--- config.mk ---
export PLATFORM = ihp-sg13g2
export DESIGN_NAME = router_output_arbiter
export DESIGN_NICKNAME = d
export VERILOG_FILES = /design/src/rtl/router_output_arbiter_pkg.sv /design/src/rtl/rr_priority_select.sv /design/src/rtl/router_output_arbiter.sv
export SDC_FILE = /design/constraint.sdc
export NUM_CORES = 1
export LEC_CHECK = 0
export ABC_CLOCK_PERIOD_IN_PS = 1400
export BUFFER_PORTS_ARGS = -buffer_cell sg13g2_buf_2
export CAP_MARGIN = 25
export CORE_ASPECT_RATIO = 0.9
export CORE_MARGIN = 24
export CORE_UTILIZATION = 42
export DETAILED_ROUTE_END_ITERATION = 12
export GPL_TIMING_DRIVEN = 0
export PLACE_DENSITY = 0.82
export SLEW_MARGIN = 20
export SYNTH_ARGS = -nofsm -noshare
export SYNTH_HDL_FRONTEND = slang
export SYNTH_HIERARCHICAL = 1
export SYNTH_SLANG_ARGS = --single-unit
--- constraint.sdc ---
create_clock -name clk -period 1.4 [get_ports clk]
set_input_delay 0.07 -clock clk [delete_from_list [all_inputs] [get_ports clk]]
set_output_delay 0.07 -clock clk [all_outputs]
set_load 0.05 [all_outputs]
--- src/rtl/router_output_arbiter_pkg.sv ---
`default_nettype none
// ============================================================================
// Module      : router_output_arbiter_pkg
// Description : Shared types and defaults for the router output arbiter.
// Revision    : 1.0 - initial release
// ============================================================================
package router_output_arbiter_pkg;

  localparam int DEFAULT_NUM_PORTS     = 5;
  localparam int DEFAULT_LOG_NUM_PORTS = 3;
  localparam int DEFAULT_WORD_WIDTH    = 128;

  typedef enum logic [0:0] {
    ARB_IDLE   = 1'b0,
    ARB_LOCKED = 1'b1
  } arb_state_e;

  // The tail flag always rides in the most significant bit of a flit.
  function automatic int tail_bit_pos(input int word_width);
    return word_width - 1;
  endfunction

endpackage
`default_nettype wire

--- src/rtl/rr_priority_select.sv ---
`default_nettype none
// ============================================================================
// Module      : rr_priority_select
// Description : Combinational round-robin picker: first set req bit at or
//               after rr_ptr, wrapping modulo NUM_PORTS.
// Revision    : 1.0 - initial release
// ============================================================================
module rr_priority_select
  import router_output_arbiter_pkg::*;
#(
  parameter int NUM_PORTS     = DEFAULT_NUM_PORTS,
  parameter int LOG_NUM_PORTS = DEFAULT_LOG_NUM_PORTS
) (
  input  logic [NUM_PORTS-1:0]     req,
  input  logic [LOG_NUM_PORTS-1:0] rr_ptr,
  output logic [LOG_NUM_PORTS-1:0] index,
  output logic                     found
);

  always_comb begin
    int w_pos;
    w_pos = 0;
    index = '0;
    found = 1'b0;
    for (int k = 0; k < NUM_PORTS; k++) begin
      w_pos = (int'(rr_ptr) + k) % NUM_PORTS;
      if (!found && req[w_pos]) begin
        found = 1'b1;
        index = w_pos[LOG_NUM_PORTS-1:0];
      end
    end
  end

endmodule
`default_nettype wire

--- src/rtl/router_output_arbiter.sv ---
`default_nettype none
// ============================================================================
// Module      : router_output_arbiter
// Description : Round-robin output-port arbiter with registered flit output.
//               ROUTER_ARB_PACKET_LOCK_EN holds the grant until the tail flit;
//               otherwise arbitration rotates after every flit.
// Revision    : 1.0 - initial release
// ============================================================================
module router_output_arbiter
  import router_output_arbiter_pkg::*;
#(
  parameter int NUM_PORTS     = DEFAULT_NUM_PORTS,
  parameter int LOG_NUM_PORTS = DEFAULT_LOG_NUM_PORTS,
  parameter int WORD_WIDTH    = DEFAULT_WORD_WIDTH
) (
  input  logic                            clk,
  input  logic                            rst_n,
  input  logic [NUM_PORTS-1:0]            req,
  input  logic [NUM_PORTS*WORD_WIDTH-1:0] data_in,
  input  logic                            out_ready,
  output logic [NUM_PORTS-1:0]            pop,
  output logic [WORD_WIDTH-1:0]           data_out,
  output logic                            valid_out,
  output logic [LOG_NUM_PORTS-1:0]        grant_idx,
  output logic                            busy
);

  localparam logic [0:0] ST_IDLE   = ARB_IDLE;
  localparam logic [0:0] ST_LOCKED = ARB_LOCKED;
  localparam int         TAIL_POS  = tail_bit_pos(WORD_WIDTH);

  logic [0:0]               r_state;
  logic [LOG_NUM_PORTS-1:0] r_rr_ptr;
  logic [LOG_NUM_PORTS-1:0] r_grant_idx;
  logic [WORD_WIDTH-1:0]    r_data_out;
  logic                     r_valid_out;

  logic [LOG_NUM_PORTS-1:0] w_sel_idx;
  logic                     w_sel_found;
  logic                     w_locked;
  logic                     w_pop_fire;
  logic                     w_release;
  logic [WORD_WIDTH-1:0]    w_flit;
  logic [LOG_NUM_PORTS-1:0] w_next_ptr;

  rr_priority_select #(
    .NUM_PORTS     (NUM_PORTS),
    .LOG_NUM_PORTS (LOG_NUM_PORTS)
  ) u_select (
    .req    (req),
    .rr_ptr (r_rr_ptr),
    .index  (w_sel_idx),
    .found  (w_sel_found)
  );

  assign w_locked   = (r_state == ST_LOCKED);
  assign w_pop_fire = w_locked & req[r_grant_idx] & out_ready;
  assign w_flit     = data_in[r_grant_idx*WORD_WIDTH +: WORD_WIDTH];
  assign w_next_ptr = (r_grant_idx == LOG_NUM_PORTS'(NUM_PORTS - 1)) ?
                      '0 : r_grant_idx + 1'b1;

`ifdef ROUTER_ARB_PACKET_LOCK_EN
  assign w_release = w_pop_fire & w_flit[TAIL_POS];
`else
  assign w_release = w_pop_fire;
`endif

  always_comb begin
    pop = '0;
    if (w_pop_fire) pop[r_grant_idx] = 1'b1;
  end

  always_ff @(posedge clk or negedge rst_n) begin
    if (!rst_n) begin
      r_state     <= ST_IDLE;
      r_rr_ptr    <= '0;
      r_grant_idx <= '0;
      r_data_out  <= '0;
      r_valid_out <= 1'b0;
    end else begin
      r_valid_out <= w_pop_fire;
      if (w_pop_fire) r_data_out <= w_flit;
      case (r_state)
        ST_IDLE: begin
          if (w_sel_found) begin
            r_grant_idx <= w_sel_idx;
            r_state     <= ST_LOCKED;
          end
        end
        ST_LOCKED: begin
          // Bubbles and stalls simply hold here; only a releasing pop rotates.
          if (w_release) begin
            r_state  <= ST_IDLE;
            r_rr_ptr <= w_next_ptr;
          end
        end
        default: r_state <= ST_IDLE;
      endcase
    end
  end

  assign data_out  = r_data_out;
  assign valid_out = r_valid_out;
  assign grant_idx = r_grant_idx;
  assign busy      = w_locked;

endmodule
`default_nettype wire

; Yosys cells after proc, flatten, opt, wreduce, memory -nomap -nowiden
; Index checks and enable logic that the tools add are counted.
[classes]
n_bitwise = 3
n_lt_le_gt_ge = 7
add_sub_neg = 5
n_shift = 1
n_reduce_logical = 11
n_eq_ne = 1
n_div = 5
mux = 34
[op_table]
columns = op, n
row1 = $shiftx A640 B11 Y128, 1
row2 = $lt A32 B5 Y1 const B, 5
row3 = $mod A32 B4 Y32 const B, 4
row4 = $mod A4 B4 Y32 const B, 1
row5 = $mux W1, 19
row6 = $bmux W1 S3, 6
row7 = $mux W3, 6
row8 = $add A3 B2 Y4 const B, 2
row9 = $logic_and A1 B1 Y1, 5
row10 = $mux W5, 1
row11 = $add A3 B1 Y4 const B, 1
row12 = $add A3 B3 Y4 const B, 1
row13 = $logic_not A1 Y1, 4
row14 = $lt A3 B4 Y1 const B, 1
row15 = $reduce_and A2 Y1, 2
row16 = $add A3 B1 Y3 const B, 1
row17 = $demux W1 S3, 1
row18 = $eq A3 B3 Y1 const B, 1
row19 = $ge A3 B1 Y1 const B, 1
row20 = $and A1 B1 Y1, 2
row21 = $pmux W1 S2, 1
row22 = $not A1 Y1, 1
[totals]
input_bits = 648
elab_cells = 72
output_inout_bits = 138
reg_bits = 136

; Logic depth before layout (Yosys ltp)
; Gate-level depths: netlist of run 1.
[logic_depth]
word_depth = 19
mapped_depth = 11
depth_no_buf = 9

; Modules after synthesis
; Netlist of run 1, hierarchy kept.
[by_module_without_submodules]
columns = module, instances, cells_per_inst, area_per_inst_um2
row1 = router_output_arbiter, 1, 1049, 18792.3
row2 = rr_priority_select, 1, 118, 1184.3

; Worst setup path before layout of run 1
; OpenSTA, ideal clock, no wires.
[synth_timing]
kind = register -> output
start = register r_grant_idx[2], in the netlist grant_idx[2]
end = output port pop[0]
arrival_time_ps = 1485
n_path_buf = 1
required_time_ps = 1330
setup_slack_ps = -155
stages_incl_launch_ff = 6
cell_sequence = dfrbpq_1 -> nor2b_1 -> buf_2 -> and4_1 -> a21oi_1 -> nor3_1
[synth_between]
elab_chain_cells = 5
[synth_lines]
columns = element, line_no
row1 = start: declaration, router_output_arbiter.sv:34  ; logic [LOG_NUM_PORTS-1:0] r_grant_idx;
row2 = start signal: assignment, router_output_arbiter.sv:86  ; r_grant_idx <= w_sel_idx;
row3 = $lt A3 B4 Y1 (not written as such) (tied with other cells), router_output_arbiter.sv:70  ; if (w_pop_fire) pop[r_grant_idx] = 1'b1;
row4 = $logic_and A1 B1 Y1 (not written as such) / $mux W1 (equally long branches), "router_output_arbiter.sv:70, router_output_arbiter.sv:57"
row5 = $mux W1 (not written as such) / $and A1 B1 Y1 (equally long branches), "router_output_arbiter.sv:70, router_output_arbiter.sv:57"
row6 = $demux W1 S3 / $and A1 B1 Y1 (equally long branches), "router_output_arbiter.sv:70, router_output_arbiter.sv:57"
row7 = $mux W5 (*), router_output_arbiter.sv:70
row8 = end: declaration, router_output_arbiter.sv:21  ; output logic [NUM_PORTS-1:0] pop,
; Every way passes the cells marked *; elsewhere a longest branch is shown, timed or not. The select of a mux whose other input is x is not followed.

; Worst setup path after layout of run 1
[layout_timing]
start = register r_rr_ptr[0]
end = register r_grant_idx[2], in the netlist grant_idx[2]
[layout_lines]
columns = element, line_no
row1 = start: declaration, router_output_arbiter.sv:33  ; logic [LOG_NUM_PORTS-1:0] r_rr_ptr;
row2 = start signal: assignment, router_output_arbiter.sv:94  ; r_rr_ptr <= w_next_ptr;
row3 = branches (longest 16 deep; another with $mod A32 B4 Y32), n/a
row4 = $mux W3 (*), rr_priority_select.sv:27  ; if (!found && req[w_pos]) begin
row5 = net w_sel_idx[2], router_output_arbiter.sv:38  ; logic [LOG_NUM_PORTS-1:0] w_sel_idx;
; Mark *: on every way through the listed nets, which the timed path passes. The select of a mux whose other input is x is not followed.
; A chain may end at the register's enable or synchronous reset.

==> results of run 1 <==
-- worst max-delay path: stages, from the launching register on --
cell and delay [ns]:
dfrbpq_2 0.22, buf_8 0.09, buf_8 0.08, nand2b_2 0.16, nor2_2 0.14, nand2b_1 0.11
o21ai_1 0.10, nand4_1 0.22, buf_1 0.16, o21ai_1 0.14, and2_1 0.12, nand2_1 0.07
o21ai_1 0.06
-- final cells by class --
type,count,area share
multi-input cells,898,0.362
inverters,11,0.00245
repair buffers,1015,0.335
clock inverters,8,0.00131
flip-flops and latches,136,0.200
plain buffers,115,0.0532
clock buffers,50,0.0454
-- final timing paths --
path	end	slack, ns
min reg2reg	data_out[127]	0.32
max reg2reg	grant_idx[2]	-0.39
min	data_out[12]	0.04
max	grant_idx[2]	-0.39
min in group asynchronous	grant_idx[1]	0.20
max in group asynchronous	data_out[49]	0.43
-- metrics by stage --
step	util	hold slack [ns]	cell area, µm²
after global routing	0.710	0.000700	33300
after floorplan	-	0.167	20000
after detailed placement	0.601	0.309	28200
after global placement	0.578	0.308	27100
after CTS	0.673	0.00556	31600
final	0.710	0.0437	33300
-- state kept, by name (all words and copies together) (netlist names) --
register and flops:
grant_idx 3, busy 1, r_rr_ptr 3, valid_out 1
data_out 128
-- repair_timing --
action / CTS / global route
gates resized for setup: 217 / 142
hold buffers: 1 / 2
setup buffers: 42 / 36
hold endpoints to repair: 1 / 2
setup endpoints to repair: 140 / 133
pin swaps: 15 / 19
-- layer usage --
layer	GRT usage	share of wire
Metal5	0.00278	0.011
Metal3	0.278	0.43
Metal2	0.410	0.47
Metal4	0.0110	0.084
-- cells by family after synthesis --
family | share of synthesized area
simple gates | 0.0900
flops | 0.334
mux | 0.358
buf+inv | 0.0650
xor+xnor | 0.00145
compound gates | 0.152
-- power breakdown --
part,switching [µW],internal [µW]
clock network,1510,3410
registers,780,8020
logic,11700,10600
total,14000,22100
-- Yosys cell counts --
master and instances:
mux2_1 394, o21ai_1 149, a22oi_1 141, dfrbpq_1 136, nand3_1 132, buf_1 61, buf_2 43, nor2_1 15
nand2_1 13, buf_8 12, inv_1 10, nor2b_1 10, a21oi_1 8, and2_1 7, buf_4 5, nand2b_1 4
a221oi_1 3, and4_1 3, nand3b_1 3, a21oi_2 2, and3_1 2, or2_1 2, a21o_1 1, and2_2 1
buf_16 1, inv_4 1, nand2b_2 1, nand4_1 1, nor2b_2 1, nor3_1 1, nor4_1 1, or3_1 1
xnor2_1 1, xor2_1 1
-- layout by cell type (no fill, tap or decap), drive strengths merged --
cell	count
buf	1177
mux2	394
o21ai	149
a22oi	141
dfrbpq	136
nand3	132
inv	19
nor2	15
nand2	13
nor2b	11
a21oi	10
and2	8
nand2b	5
dlygate4sd3	3
a221oi	3
nand3b	3
and4	3
and3	2
or2	2
nor3	1
xor2	1
a21o	1
xnor2	1
nand4	1
nor4	1
or3	1
==> summary.md, run 1 <==
| Metric | Value |
|---|---|
| Pin count of the biggest net entering global routing | `17` |
| Core area | `approximately 47000 µm²` |
| Power per Cell Area | `between 1000 and 1500 nW/µm²` |
| Starting Density | `0.426` |
| Layout area overhead | `66.8%` |
| Syn Area/Cell | `around 17 µm²` |
| Max rail drop VDD | `0.0167 V` |
| Non-Filler Instances | `~2.2k` |
| # fillers | `around 2.0k` |
| Max-cap viol count | `0` |
| Crit Path Category | `reg2reg` |
| Nets@finish | `approximately 2.9k` |
| Dpl hpwl | `slightly above 80000 µm` |
| Synth Register Bits | `about 140` |
| Clk_skew | `between 0.01 and 0.015 ns` |
| Worst reg-to-reg path cell count | `12` |
| DR vias | `15.3k` |
| Clock buffer depth | `3` |
| CTS sink count | `136` |
| Routed length on Metal2 | `between 40000 and 50000 µm` |
| Iter 0 DRT Violations | `around 1.7k` |
| Worst Path Required | `~1.6 ns` |
| Gr ovfl total | `0` |
| Leak | `~1.2 µW` |
| Period utilization | `1.28` |
| Failing checks | `fanout limit, setup timing` |
| Register area share after synthesis | `0.334` |
| DRC | `0` |
| Final WL | `102000 µm` |
| Register Area | `6670 µm²` |
| CP max FO | `8` |
| Metal4 WL post-DR | `between 8000 and 9000 µm` |
| Row Count | `54` |
| Ports | `around 790` |
| Die width | `between 200 and 300 µm` |
| HP Class | `in2reg` |
| Hold path depth | `4` |
| Vias per std cell | `6.85` |
| Worst flop-to-flop path startpoint | `r_rr_ptr[0]` |
| Placed Cells | `about 2.1k` |
| Status | `finished with violations` |
| Clk pin slew, worst setup/hold paths | `0.03 ns` |
| Final TNS setup | `-22.49 ns` |
| Crit path arrival time | `a little over 2 ns` |
| Critical Path Source Type | `flop` |
| Clock root cell | `buf_8` |
| Total power | `~36000 µW` |
| RD Place Congestion | `between 0.6 and 0.7` |
| Pins over their fanout limit | `1` |
| TritonCTS buffer count | `between 40 and 50` |
| WL/cell | `~46 µm` |
| Tap Count | `0` |
| Post-DRT Antenna Nets | `0` |
| Least-Margin Pin Slew | `~0.32 ns` |
| TritonCTS clock tree | `done` |
| Pre-antenna DRT Iters | `5` |
| Final-report setup violation count | `about 140` |
| Worst slack at placement | `-1.07 ns` |
| Antenna fix cells | `0` |
| Mapped cell area | `roughly 20000 µm²` |
| Max Slew Vio Count | `0` |
| Min cycle time layout | `~1.8 ns` |
| DIE HEIGHT | `between 200 and 300 µm` |
| Metal3 wire length | `about 44000 µm` |
| Mapped Cells | `approximately 1.2k` |
| H-tree depth | `5` |
| Syn nets | `approximately 1.8k` |
| Post-synth top area share | `0.358` |
| Overall global routing resource usage | `0.172` |
| Area of the multi-input gates | `12100 µm²` |
| Count of different cell masters after synthesis | `34` |
| Yosys top cell by area | `mux2_1` |
| YS warnings | `4` |
| Worst Hold Launch | `data_in[524]` |
| Clk Latency, worst-skew pair | `0.38 ns` |
| RSZ-0062 raised after global routing | `yes` |
| Vias in the first global route | `~15k` |
| First-pass GRT wire length | `132000 µm` |
| Crit path launch | `r_rr_ptr[0]` |
| Share of cells above drive strength 1 | `0.466` |
| Fmax | `between 0.5 and 0.6 GHz` |
| Port Buf Inserts | `approximately 790` |
| Initial antenna violation count | `0` |
| Synth top area cells | `mux2_1, dfrbpq_1, a22oi_1` |
| Max transition margin | `0.873` |
| CP endpoint kind | `flop` |
| Final Hold Fails | `0` |
| DIE AREA | `between 70000 and 80000 µm²` |
| Final worst slack | `-0.394 ns` |
No activity file was read; power rests on OpenSTA's default activity.
==> inputs of run 2 (changes only) <==
--- a/config.mk
+++ b/config.mk
@@ -8,12 +8,11 @@
 export ABC_CLOCK_PERIOD_IN_PS = 1400
 export BUFFER_PORTS_ARGS = -buffer_cell sg13g2_buf_2
 export CAP_MARGIN = 25
-export CORE_ASPECT_RATIO = 0.9
-export CORE_MARGIN = 24
-export CORE_UTILIZATION = 42
+export CORE_AREA = 18 18 251 254
 export DETAILED_ROUTE_END_ITERATION = 12
+export DIE_AREA = 0 0 269 272
 export GPL_TIMING_DRIVEN = 0
-export PLACE_DENSITY = 0.82
+export PLACE_DENSITY = 0.73
 export SLEW_MARGIN = 20
 export SYNTH_ARGS = -nofsm -noshare
 export SYNTH_HDL_FRONTEND = slang
==> constraint.sdc (replaced) <==
create_clock -name clk -period 1.4 [get_ports clk]
set_input_delay 0.07 -clock clk [delete_from_list [all_inputs] [get_ports clk]]
set_output_delay 0.07 -clock clk [all_outputs]
set_load 0.005 [all_outputs]
==> summary.md, run 2 (synthesized netlist as in run 1, its figures left out) <==
| Metric | Value |
|---|---|
| Status | `finished with violations` |
| Failing checks | `fanout limit, setup timing` |
| Hold_buf cts | `0` |
| Non-Filler Instances | `between 2k and 2.5k` |
| Die width | `about 270 µm` |
| TritonCTS buffer count | `around 50` |
| R2r endpoint | `grant_idx[0]` |
| Dpl hpwl | `about 78000 µm` |
| Final WL | `between 90000 and 100000 µm` |
| Leak | `approximately 1.7 µW` |
| Min cycle time layout | `approximately 1.7 ns` |
| Clock buffer depth | `3` |
| Nets@finish | `between 2k and 3k` |
| Placed instance area | `between 20000 and 30000 µm²` |
| CP max FO | `4` |
| Worst reg-to-reg path cell count | `10` |
| Clk pin slew, worst setup/hold paths | `0.03 ns` |
| Leading cell type in the layout, fill and taps excluded | `buf_2` |
| DRC | `0` |
| Hold path depth | `4` |
| Metal3 usage in global routing | `0.255` |
| Least-Margin Pin Slew | `between 0.3 and 0.4 ns` |
| Flop-to-flop setup slack | `-0.29 ns` |
| Placed Cells | `approximately 2.1k` |
| Period utilization | `1.21` |
| Worst Path Required | `between 1.5 and 2 ns` |
| Pins over their fanout limit | `1` |
| Pre-antenna DRT Iters | `5` |
| Power per Cell Area | `between 900 and 1000 nW/µm²` |
| WL/cell | `41.5 µm` |
| Max Slew Vio Count | `0` |
| Design Area, Final | `33000 µm²` |
| Most frequent cells in the layout | `buf_2, mux2_1, buf_1, o21ai_1, a22oi_1` |
| Largest register FFs | `about 130` |
| Tap Count | `0` |
| GR Layer Usage Metal4 | `0.00745` |
| First-pass GRT wire length | `124000 µm` |
| Overall global routing resource usage | `0.155` |
| Fmax | `about 0.59 GHz` |
| Initial antenna violation count | `0` |
| Final Hold Fails | `0` |
| Final worst slack | `-0.290 ns` |
| Worst path cell trace | `buf_8 -> buf_1 -> xnor2_1 -> a22oi_1 -> and2_1 -> nand4_1 -> buf_2 -> a22oi_1 -> or3_1 -> mux2_1` |
| Max rail drop VDD | `between 0.015 and 0.02 V` |
| Max transition margin | `0.877` |
| Vias per std cell | `between 6 and 7` |
| DR vias | `14.5k` |
| Core area | `approximately 54000 µm²` |
| Crit-path max cell delay | `about 0.22 ns` |
| Worst Hold End | `data_out[10]` |
| Metal2 Track Usage GR | `0.371` |
| Register Area | `between 6000 and 7000 µm²` |
| CP endpoint kind | `flop` |
| Starting Density | `0.367` |
| Port Buf Inserts | `between 700 and 800` |
| Cell mode on critical path | `a22oi_1` |
| Area of the multi-input gates | `approximately 12000 µm²` |
| Crit path arrival time | `between 1.5 and 2 ns` |
| Crit Path Category | `reg2reg` |
| Gr ovfl total | `0` |
| CTS sink count | `136` |
| TritonCTS clock tree | `done` |
| Critical Path Source Type | `flop` |
| Clk Latency, worst-skew pair | `roughly 0.37 ns` |
| Max-cap viol count | `0` |
| Worst flop-to-flop path startpoint | `r_rr_ptr[0]` |
| DIE HEIGHT | `between 200 and 300 µm` |
| RD Place Congestion | `approximately 0.64` |
| Post-DRT Antenna Nets | `0` |
| Final-report setup violation count | `116` |
| Row Count | `62` |
| RSZ-0062 raised after global routing | `yes` |
| Vias in the first global route | `approximately 14k` |
| Hold Slack | `about 0.045 ns` |
| Share of cells above drive strength 1 | `0.461` |
| Crit-path slowest cell | `a22oi_1` |
| # fillers | `between 2k and 3k` |
| Iter 0 DRT Violations | `~1.2k` |
| DIE AREA | `roughly 73000 µm²` |
| Layout area overhead | `65.1%` |
| Gr busiest metal | `Metal2` |
| Worst Hold Launch | `data_in[522]` |
| Antenna fix cells | `0` |
| Ports | `between 700 and 800` |
| Pin count of the biggest net entering global routing | `17` |
| H-tree depth | `5` |
| Clk_skew | `between 0.006 and 0.007 ns` |
| Clock root cell | `buf_8` |
| HP Class | `in2reg` |
run 2: changes by cell type in the layout (fill, tap and decap cells not counted), moves of 3 or more:
| cell | delta |
|---|---|
| buf_4 | +11 |
| buf_1 | +9 |
| buf_8 | -8 |
| buf_16 | -6 |
| buf_2 | -4 |
| mux2_1 | +4 |
| mux2_2 | -4 |
| dlygate4sd3_1 | -3 |
run 2: critical path: cells and delay by family (launching register included):
| family | cells | cell delay, ns |
|---|---|---|
| xor+xnor | 1 | 0.15 |
| compound gates | 2 | 0.33 |
| buf+inv | 3 | 0.32 |
| simple gates | 3 | 0.47 |
| mux | 1 | 0.10 |
| flops | 1 | 0.21 |
run 2: cell type report:
class	count	share of cell area
Multi-Input combinational cell	898	0.366
Buffer	115	0.0545
Inverter	11	0.00247
Timing Repair Buffer	1015	0.328
Clock inverter	8	0.00132
Clock buffer	49	0.0456
Sequential cell	136	0.202
run 2: worst max-delay path by stage:
| stage | from | slack [ns] | to |
|---|---|---|---|
| after CTS | r_rr_ptr[0] | -0.14 | grant_idx[0] |
| after global placement | rst_n | -0.60 | data_out[118] |
| final | r_rr_ptr[0] | -0.29 | grant_idx[0] |
| after global routing | r_rr_ptr[0] | -0.34 | busy |
| after detailed placement | grant_idx[1] | -0.99 | data_out[18] |
| after floorplan | r_rr_ptr[1] | 0.007 | grant_idx[0] |
run 2: per-stage QoR:
stage | util | setup TNS, ns | worst slack, ns | total power [µW]
3_3_place_gp | 0.498 | -86.77 | -0.602 | 22000
6_report | 0.606 | -6.26 | -0.290 | 32200
2_1_floorplan | - | 0 | 0.00715 | 17300
3_5_place_dp | 0.517 | -101.94 | -0.987 | 23100
4_1_cts | 0.591 | -2.91 | -0.137 | 30900
5_1_grt | 0.606 | -14.32 | -0.337 | 33500
run 2: layer usage:
metal | wire length [µm] | part of all wire
Metal2 | 44700 | 0.48
Metal3 | 42000 | 0.45
Metal4 | 5640 | 0.061
Metal5 | 136 | 0.0015
run 2: timing repair:
item                       4_1_cts  5_1_grt
setup buffers                   55       33
setup endpoints to repair      140      134
pin swaps                       19       21
gates resized for setup        268       74
run 2: where the power goes:
group	total [µW]	internal (µW)	switching [µW]
Combinational	18500	10300	8210
Clock	4940	3400	1540
Sequential	8780	8020	760
==> inputs of run 3 (changes only) <==
--- a/config.mk
+++ b/config.mk
@@ -18,3 +18,4 @@
 export SYNTH_HDL_FRONTEND = slang
 export SYNTH_HIERARCHICAL = 1
 export SYNTH_SLANG_ARGS = --single-unit
+export TNS_END_PERCENT = 10
==> summary.md, run 3 (synthesized netlist as in run 1, its figures left out) <==
| Metric | Value |
|---|---|
| Clk_skew | `between 0.005 and 0.006 ns` |
| GR Layer Usage Metal4 | `0.00793` |
| Largest register FFs | `between 100 and 150` |
| Final WL | `slightly above 90000 µm` |
| DR vias | `14.4k` |
| H-tree depth | `5` |
| First-pass GRT wire length | `roughly 120000 µm` |
| Die width | `269 µm` |
| Clock Power Share | `0.158` |
| Metal3 usage in global routing | `0.254` |
| Max rail drop VDD | `about 0.019 V` |
| DIE HEIGHT | `between 200 and 300 µm` |
| Port Buf Inserts | `785` |
| Placed instance area | `between 20000 and 30000 µm²` |
| Worst Path Required | `approximately 1.7 ns` |
| Pins over their fanout limit | `1` |
| # fillers | `between 2k and 3k` |
| Clk pin slew, worst setup/hold paths | `about 0.03 ns` |
| Metal2 Track Usage GR | `0.369` |
| Starting Density | `0.367` |
| Layout area overhead | `61.2%` |
| Dpl hpwl | `between 70000 and 80000 µm` |
| CP endpoint kind | `flop` |
| TritonCTS clock tree | `done` |
| TritonCTS buffer count | `slightly below 50` |
| Share of cells above drive strength 1 | `0.462` |
| RSZ-0062 raised after global routing | `yes` |
| Clock root cell | `buf_8` |
| R2r endpoint | `grant_idx[0]` |
| Core Util, Final | `0.591` |
| Crit-path max cell delay | `between 0.2 and 0.25 ns` |
| Hold_buf cts | `0` |
| Max-cap viol count | `0` |
| Sequential share of power | `0.281` |
| Crit Path Category | `reg2reg` |
| Period utilization | `1.21` |
| Overall global routing resource usage | `0.155` |
| Nets@finish | `roughly 2.9k` |
| Failing checks | `fanout limit, setup timing` |
| Sw power | `roughly 10000 µW` |
| HP Class | `in2reg` |
| Final-report setup violation count | `roughly 110` |
| CP delay by family, top | `compound AO/OA/AOI/OAI gates` |
| RD Place Congestion | `around 0.64` |
| WL/cell | `slightly above 40 µm` |
| CTS sink count | `136` |
| Initial antenna violation count | `0` |
| Leak | `about 1.7 µW` |
| Worst flop-to-flop path startpoint | `r_rr_ptr[0]` |
| Pin count of the biggest net entering global routing | `17` |
| Vias in the first global route | `approximately 14k` |
| Core area | `54400 µm²` |
| Most frequent cells in the layout | `buf_2, mux2_1, buf_1, o21ai_1, a22oi_1` |
| Gr busiest metal | `Metal2` |
| Min cycle time layout | `~1.7 ns` |
| Power per Cell Area | `approximately 970 nW/µm²` |
| CP Buf/Inv Count | `2` |
| Least-Margin Pin Slew | `0.309 ns` |
| Crit path launch | `r_rr_ptr[0]` |
| Stages on the worst setup path | `10` |
| Max Slew Vio Count | `0` |
| Worst slack at placement | `-0.987 ns` |
| Leading cell type in the layout, fill and taps excluded | `buf_2` |
| Final Hold Fails | `0` |
| Tap Count | `0` |
| Pre-antenna DRT Iters | `5` |
| Critical Path Source Type | `flop` |
| Hold Slack | `roughly 0.042 ns` |
| Critical path endpoint | `grant_idx[0]` |
| Design Area, Final | `32200 µm²` |
| Antenna fix cells | `0` |
| DIE AREA | `roughly 73000 µm²` |
| Max transition margin | `0.877` |
| Crit-path slowest cell | `nand4_1` |
| Flop-to-flop setup slack | `-0.30 ns` |
| Clock buffer depth | `3` |
| Pint | `21000 µW` |
| Fmax | `between 0.5 and 0.6 GHz` |
| Worst path cell trace | `buf_8 -> mux2_1 -> a22oi_1 -> o21ai_1 -> o21ai_1 -> nand4_1 -> buf_2 -> a22oi_1 -> or3_1 -> mux2_1` |
| Status | `finished with violations` |
| Post-DRT Antenna Nets | `0` |
| DRC | `0` |
| Gr ovfl total | `0` |
| Comb pwr share | `0.562` |
| Row Count | `between 60 and 70` |
| Iter 0 DRT Violations | `roughly 1.2k` |
| CP max FO | `4` |
| Final worst slack | `-0.296 ns` |
| Vias per std cell | `~6.5` |
| Ports | `a little under 800` |
| Crit path arrival time | `1.95 ns` |
| Clk Latency, worst-skew pair | `around 0.37 ns` |
| Worst reg-to-reg path cell count | `10` |
| Sw Share | `0.329` |
run 3: cell types whose count changed in the layout (fill, tap and decap cells not counted):
| cell | change |
|---|---|
| buf_1 | -13 |
| a21oi_2 | -1 |
| buf_16 | -20 |
| a21oi_1 | +1 |
| buf_4 | -3 |
| nor2b_2 | -1 |
| nor2b_1 | +1 |
| buf_2 | +16 |
| buf_8 | +5 |
run 3: power by group through the flow:
stage,Clock (µW),Combinational [µW],Sequential [µW]
6_report,4940,17600,8770
5_1_grt,5140,18600,8910
4_1_cts,4940,16300,8750
3_5_place_dp,0,14400,8760
3_3_place_gp,0,13300,8730
2_1_floorplan,0,8650,8610
run 3: worst register-to-register path, stage by stage (launching register included):
cell,delay [ns]
dfrbpq_2,0.22
buf_8,0.09
mux2_1,0.16
a22oi_1,0.11
o21ai_1,0.09
o21ai_1,0.17
nand4_1,0.24
buf_2,0.15
a22oi_1,0.11
or3_1,0.14
mux2_1,0.09
run 3: routing by layer:
metal	vias to the layer above	routed length (µm)
Metal3	734	41800
Metal5	-	112
Metal1	6648	-
Metal2	6962	44700
Metal4	16	5080
run 3: worst min-delay path by stage:
stage,startpoint,endpoint,depth (start not counted)
2_1_floorplan,rst_n,busy,0
3_3_place_gp,valid_out,valid_out,1
3_5_place_dp,valid_out,valid_out,1
4_1_cts,data_in[573],data_out[61],4
5_1_grt,data_in[577],data_out[65],4
6_report,data_in[522],data_out[10],4
run 3: layout make-up:
type / instances / area [µm²] / share of cell area
buffer: 121 / 1730 / 0.0536
multi-input combinational: 898 / 12100 / 0.374
sequential: 136 / 6670 / 0.207
clock inverter: 8 / 43.5 / 0.00135
inverter: 11 / 81.6 / 0.00254
clock buffer: 49 / 1500 / 0.0467
timing repair buffer: 994 / 10100 / 0.314
run 3: stage by stage:
step	TNS, ns	cells	power (µW)
after floorplan	0	1167	17300
after global placement	-86.77	1952	22000
after global routing	-12.46	2217	32600
after detailed placement	-101.94	2095	23100
final	-5.47	2217	31300
after CTS	-2.74	2195	30000
run 3: repair_timing:
item / 4_1_cts / 5_1_grt
setup buffers: 44 / 19
pin swaps: 18 / 15
gates resized for setup: 213 / 83
endpoints found under the setup margin: 140 / 135
